**src/rtl/avst_frame_switch.sv**
```systemverilog
// avst_frame_switch: shares one 24-bit Avalon-ST video output between two sinks, switching only on frame boundaries.
// Define WDOG_EN to enable the HOLD-state inter-packet watchdog (WDOG_CYCLES); otherwise wdog_flag is tied low.
module avst_frame_switch #(
   parameter bit          DROP_UNSELECTED = 1'b1,
   parameter int unsigned WDOG_CYCLES     = 4096
) (
   input  logic        clk,
   input  logic        reset,
   input  logic        sel,
   input  logic [23:0] din0_data,
   input  logic        din0_valid,
   input  logic        din0_startofpacket,
   input  logic        din0_endofpacket,
   output logic        din0_ready,
   input  logic [23:0] din1_data,
   input  logic        din1_valid,
   input  logic        din1_startofpacket,
   input  logic        din1_endofpacket,
   output logic        din1_ready,
   output logic [23:0] dout_data,
   output logic        dout_valid,
   output logic        dout_startofpacket,
   output logic        dout_endofpacket,
   input  logic        dout_ready,
   output logic        active_src,
   output logic [15:0] frame_width,
   output logic [15:0] frame_height,
   output logic        cfg_valid,
   output logic        frame_done,
   output logic        wdog_flag
);

   typedef enum logic [2:0] {IDLE, HOLD, CTRL, OTHER, VIDEO} state_t;

   state_t      state;
   logic [1:0]  beat_cnt;
   logic [15:0] w_asm, h_asm, w_nxt, h_nxt;
   logic        cur, cur_valid, cur_sop, cur_eop, cur_ready;
   logic [23:0] cur_data;
   logic        fwd, acc, wdog_hit;

   always_comb begin
      cur       = (state == IDLE) ? sel : active_src;
      cur_data  = cur ? din1_data          : din0_data;
      cur_valid = cur ? din1_valid         : din0_valid;
      cur_sop   = cur ? din1_startofpacket : din0_startofpacket;
      cur_eop   = cur ? din1_endofpacket   : din0_endofpacket;
      // Between packets only SOP beats pass; anything else is swallowed to resync.
      fwd       = (state == CTRL) || (state == OTHER) || (state == VIDEO) || cur_sop;
   end

   always_comb begin
      din0_ready = 1'b0;
      din1_ready = 1'b0;
      dout_valid = 1'b0;
      cur_ready  = 1'b0;
      if (!reset) begin
         cur_ready  = fwd ? dout_ready : 1'b1;
         dout_valid = fwd && cur_valid;
         if (cur) begin
            din1_ready = cur_ready;
            din0_ready = DROP_UNSELECTED;
         end else begin
            din0_ready = cur_ready;
            din1_ready = DROP_UNSELECTED;
         end
      end
   end

   assign dout_data          = cur_data;
   assign dout_startofpacket = cur_sop;
   assign dout_endofpacket   = cur_eop;
   assign acc                = cur_valid && cur_ready;

   always_comb begin
      w_nxt = w_asm;
      h_nxt = h_asm;
      case (beat_cnt)
         2'd0: begin
            w_nxt[15:12] = cur_data[3:0];
            w_nxt[11:8]  = cur_data[11:8];
            w_nxt[7:4]   = cur_data[19:16];
         end
         2'd1: begin
            w_nxt[3:0]   = cur_data[3:0];
            h_nxt[15:12] = cur_data[11:8];
            h_nxt[11:8]  = cur_data[19:16];
         end
         2'd2: begin
            h_nxt[7:4]   = cur_data[3:0];
            h_nxt[3:0]   = cur_data[11:8];
         end
         default: ;
      endcase
   end

   always_ff @(posedge clk or posedge reset) begin
      if (reset) begin
         state        <= IDLE;
         active_src   <= 1'b0;
         beat_cnt     <= '0;
         w_asm        <= '0;
         h_asm        <= '0;
         frame_width  <= '0;
         frame_height <= '0;
         cfg_valid    <= 1'b0;
         frame_done   <= 1'b0;
      end else begin
         cfg_valid  <= 1'b0;
         frame_done <= 1'b0;
         case (state)
            IDLE, HOLD: begin
               if (state == IDLE) active_src <= sel;
               if (acc && cur_sop) begin
                  beat_cnt <= '0;
                  if (cur_data[3:0] == 4'hF) begin
                     state <= cur_eop ? HOLD : CTRL;
                  end else if (cur_data[3:0] == 4'h0) begin
                     state      <= cur_eop ? IDLE : VIDEO;
                     frame_done <= cur_eop;
                  end else begin
                     state <= cur_eop ? HOLD : OTHER;
                  end
               end else if (wdog_hit) begin
                  state <= IDLE;
               end
            end
            CTRL: begin
               if (acc) begin
                  w_asm <= w_nxt;
                  h_asm <= h_nxt;
                  if (beat_cnt != 2'd3) beat_cnt <= beat_cnt + 2'd1;
                  if (cur_eop) begin
                     state <= HOLD;
                     // beat_cnt >= 2 means this EOP beat is the third payload beat or later.
                     if (beat_cnt >= 2'd2) begin
                        frame_width  <= w_nxt;
                        frame_height <= h_nxt;
                        cfg_valid    <= 1'b1;
                     end
                  end
               end
            end
            OTHER: begin
               if (acc && cur_eop) state <= HOLD;
            end
            VIDEO: begin
               if (acc && cur_eop) begin
                  state      <= IDLE;
                  frame_done <= 1'b1;
               end
            end
            default: state <= IDLE;
         endcase
      end
   end

`ifdef WDOG_EN
   localparam logic [15:0] WDOG_LAST = 16'(WDOG_CYCLES - 1);
   logic [15:0] wdog_cnt;

   assign wdog_hit = (state == HOLD) && !acc && (wdog_cnt == WDOG_LAST);

   always_ff @(posedge clk or posedge reset) begin
      if (reset) begin
         wdog_cnt  <= '0;
         wdog_flag <= 1'b0;
      end else begin
         if ((state != HOLD) || acc || wdog_hit) wdog_cnt <= '0;
         else                                    wdog_cnt <= wdog_cnt + 16'd1;
         if (wdog_hit) wdog_flag <= 1'b1;
      end
   end
`else
   assign wdog_hit  = 1'b0;
   assign wdog_flag = 1'b0;
`endif

endmodule

```
**config.mk**
```make
export PLATFORM = ihp-sg13g2
export DESIGN_NAME = avst_frame_switch
export DESIGN_NICKNAME = d
export VERILOG_FILES = /design/src/rtl/avst_frame_switch.sv
export SDC_FILE = /design/constraint.sdc
export NUM_CORES = 1
export LEC_CHECK = 0
export ABC_AREA = 1
export ABC_CLOCK_PERIOD_IN_PS = 3000
export BUFFER_PORTS_ARGS = -buffer_cell sg13g2_buf_4
export CAP_MARGIN = 20
export CORE_ASPECT_RATIO = 1.4
export CORE_MARGIN = 20
export CORE_UTILIZATION = 55
export CTS_BUF_LIST = sg13g2_buf_2 sg13g2_buf_4 sg13g2_buf_8
export CTS_CLUSTER_DIAMETER = 60
export CTS_CLUSTER_SIZE = 7
export DETAILED_ROUTE_END_ITERATION = 6
export PLACE_DENSITY = 0.86
export SYNTH_ARGS = -nofsm -noshare
export SYNTH_HDL_FRONTEND = slang
export SYNTH_SLANG_ARGS = --single-unit
```
**constraint.sdc**
```tcl
create_clock -name clk -period 3 [get_ports clk]
set_input_delay 0.3 -clock clk [delete_from_list [all_inputs] [get_ports clk]]
set_output_delay 0.3 -clock clk [all_outputs]
set_load 0.005 [all_outputs]
```
==> impl_metrics.csv <==
group,metric,value,unit
clocking,cts-root-buf,"buf_4",
routing,wire_per_inst,26.0,um
sta,setup_viol,0,
floorplan,dieArea,22500,um2
critical_path,end_kind,"output pin",
placed_design,hpwl,13.1,mm
placed_design,gp_congestion,0.619,
clocking,clock_latency,0.33,ns
run,drv_cap,0,
routing,metal2_length,8.08,mm
critical_path,max_stage_delay,0.33,ns
pwr,peakVddDrop,4080,uV
critical_path,cpMostUsedCell,"buf_1",
routing,top_layer_used,"Metal5",
finish,n_fill_cell,498,
critical_path,cp_data_arrival_time,1.83,ns
routing,routed_wl,15.7,mm
logic_synthesis,synth.distinct_cells,22,
floorplan,core_area,11500,um2
clocking,cts.hold.buffers_added,0,
sta,layout_min_cycle_time,2.13,ns
pwr,p_leak,236,nW
finish,n_antenna_cell,0,
run_status,status,"complete, but fails checks",
grt,grt_overflow,0,
routing,drt-initial-drc-count,181,
grt,grt_max_degree,17,
logic_synthesis,syn-instance-count,433,
critical_path,cp.required,2.70,ns
sta,fmax,469,MHz
clocking,cts_resized,0,
routing,wl_metal4,522,um
critical_path,slowest_stage,"o21ai_1",
finish,stdcell_count,603,
routing,via_count,3483,
finish,area_delta_synth_final,34.5,%
run_status,failed_checks,"fanout limit",
routing,drcViolationCount,0,
grt,track_usage,0.0974,
sta,drv_fanout,1,
finish,final_layout_size_suffix_gt1_frac,0.244,
placed_design,place_ws,0.921,ns
logic_synthesis,yosysWarningCount,1,
sta,relSlewSlack,0.853,
floorplan,fp.dieW,133,um
critical_path,path_max_fanout,8,
sta,fin_ws,0.866,ns
logic_synthesis,synth_top_area_share,0.534,
critical_path,start_kind,"register",
pwr,p_per_area,389,nW/um2
finish,layout_common_cells,"122 x buf_4, 93 x nand2_1, 74 x o21ai_1",
finish,layout_commonest_cell,"buf_4",
routing,viasPerCell,5.78,
sta,holdWs,0.206,ns
critical_path,path_cells,"nor2_2 > nand2_2 > nand2_1 > nand2_2 > buf_1 > buf_1 > buf_1 > o21ai_1 > inv_1 > buf_4",
logic_synthesis,syn_area,6610,um2
routing,first_pass_iters,4,
placed_design,dp_cells,578,
clocking,cts_tree,"done",
sta,fin_tns_setup,0,ns
placed_design,numPortBuffers,121,
clocking,postCtsSetupBuffers,0,
grt,antenna_found_initial,0,
floorplan,rows,33,
clocking,cts_num_sinks,72,
critical_path,path_class,"reg2out",
clocking,clock_path_buffers,2,
floorplan,dieHeight,170,um
floorplan,num_tap_cells,0,
placed_design,post_dp_cell_area,8460,um2
logic_synthesis,ys_ff_latch,72,
pwr,total_power,3.46,mW
finish,final_cell_area,8890,um2
routing,final_antenna_net_count,0,
clocking,cts_htree_levels,4,
logic_synthesis,synth.area.top_cells,"dfrbpq_1 53%, nand2_1 10%, o21ai_1 10%",
sta,drv_slew,0,
min_path,hold_class,"in2reg",
logic_synthesis,syn_area_per_cell,15.3,um2
floorplan,initial_core_util,0.575,
logic_synthesis,syn_nets,491,
clocking,cts_buffers,17,
logic_synthesis,synth_area_leader_cell,"dfrbpq_1",
floorplan,io_pins,123,
sta,finalHoldViolCount,0,
routing,wl_metal3,7.06,mm
finish,final_core_util,0.773,
grt,grt_pass1_vias,3428,
sta,rsz0062_at_grt,"no",
clocking,clkSlewWorstSetupHoldPaths,0.03,ns
sta,fin_crit_sh,0.711,
logic_synthesis,ys_seq_area_frac,0.534,
sta,tightest_slew,0.369,ns
sta,skew,0.00647,ns
grt,grt_first_pass_wirelength,24.1,mm
finish,layout.nets,655,
## state kept, by name (all words and copies together) (netlist names)
| name | cells |
|---|---|
| frame_height | 16 |
| h_asm | 16 |
| beat_cnt | 2 |
| w_asm | 16 |
| cfg_valid | 1 |
| state | 3 |
| active_src | 1 |
| frame_done | 1 |
| frame_width | 16 |
## cells in the mapped netlist
master	n
nor2_1	46
nand2_2	5
inv_1	32
dfrbpq_1	72
nor2_2	1
mux2_1	12
nand2_1	93
a22oi_1	1
tielo	1
and2_1	1
buf_8	2
nor3_2	2
buf_4	6
buf_1	11
buf_2	4
nor3_1	2
o21ai_1	74
nand3_1	12
nand2b_1	9
a21oi_1	41
inv_2	1
nor2b_1	5
## path summary, 6_finish.rpt
path / from / endpoint / slack, ns / cells past startpoint
min in group asynchronous: reset / active_src / 0.22 / 2
worst min register to register: frame_width[8] / frame_width[8] / 0.29 / 2
max in group asynchronous: reset / frame_height[4] / 1.99 / 5
worst max register to register: state[2] / frame_width[4] / 0.89 / 14
worst min-delay path: sel / active_src / 0.21 / 3
worst max-delay path: state[2] / dout_data[9] / 0.87 / 10
## metal layers
metal,vias to the layer above,track usage
Metal5,-,0
Metal4,2,0.00274
Metal3,91,0.150
Metal2,1593,0.250
Metal1,1797,-
## power by group
part / internal [mW] / switching [mW] / total [mW]
clock network: 0.409 / 0.252 / 0.661
registers: 1.62 / 0.0860 / 1.70
logic: 0.470 / 0.623 / 1.09
total: 2.50 / 0.961 / 3.46
## worst max-delay path: cells and delay by family, from the launching register on
family / cells / cell delay, ns
and+or+nand+nor: 4 / 0.36
buffers and inverters: 5 / 0.60
AOI/OAI and AO/OA: 1 / 0.33
DFF: 1 / 0.21
## final cells by class
type / instances / area [um2] / share of cell area
multi-input combinational: 304 / 2640 / 0.297
sequential: 72 / 3530 / 0.397
timing repair buffer: 168 / 2100 / 0.236
clock buffer: 17 / 392 / 0.0441
clock inverter: 8 / 43.5 / 0.00490
tie: 1 / 7.26 / 0.000816
inverter: 33 / 181 / 0.0204
## kinds of logic (layout without fill, tap and decap cells)
family / Yosys count / after routing / synth area share
AND/OR/NAND/NOR: 176 / 176 / 0.207
AO/OA/AOI/OAI: 116 / 116 / 0.160
other: 1 / 1 / 0.00110
multiplexers: 12 / 12 / 0.0329
flip-flops: 72 / 72 / 0.534
buffers and inverters: 56 / 226 / 0.0653
Power figures use the tool's default switching activity.
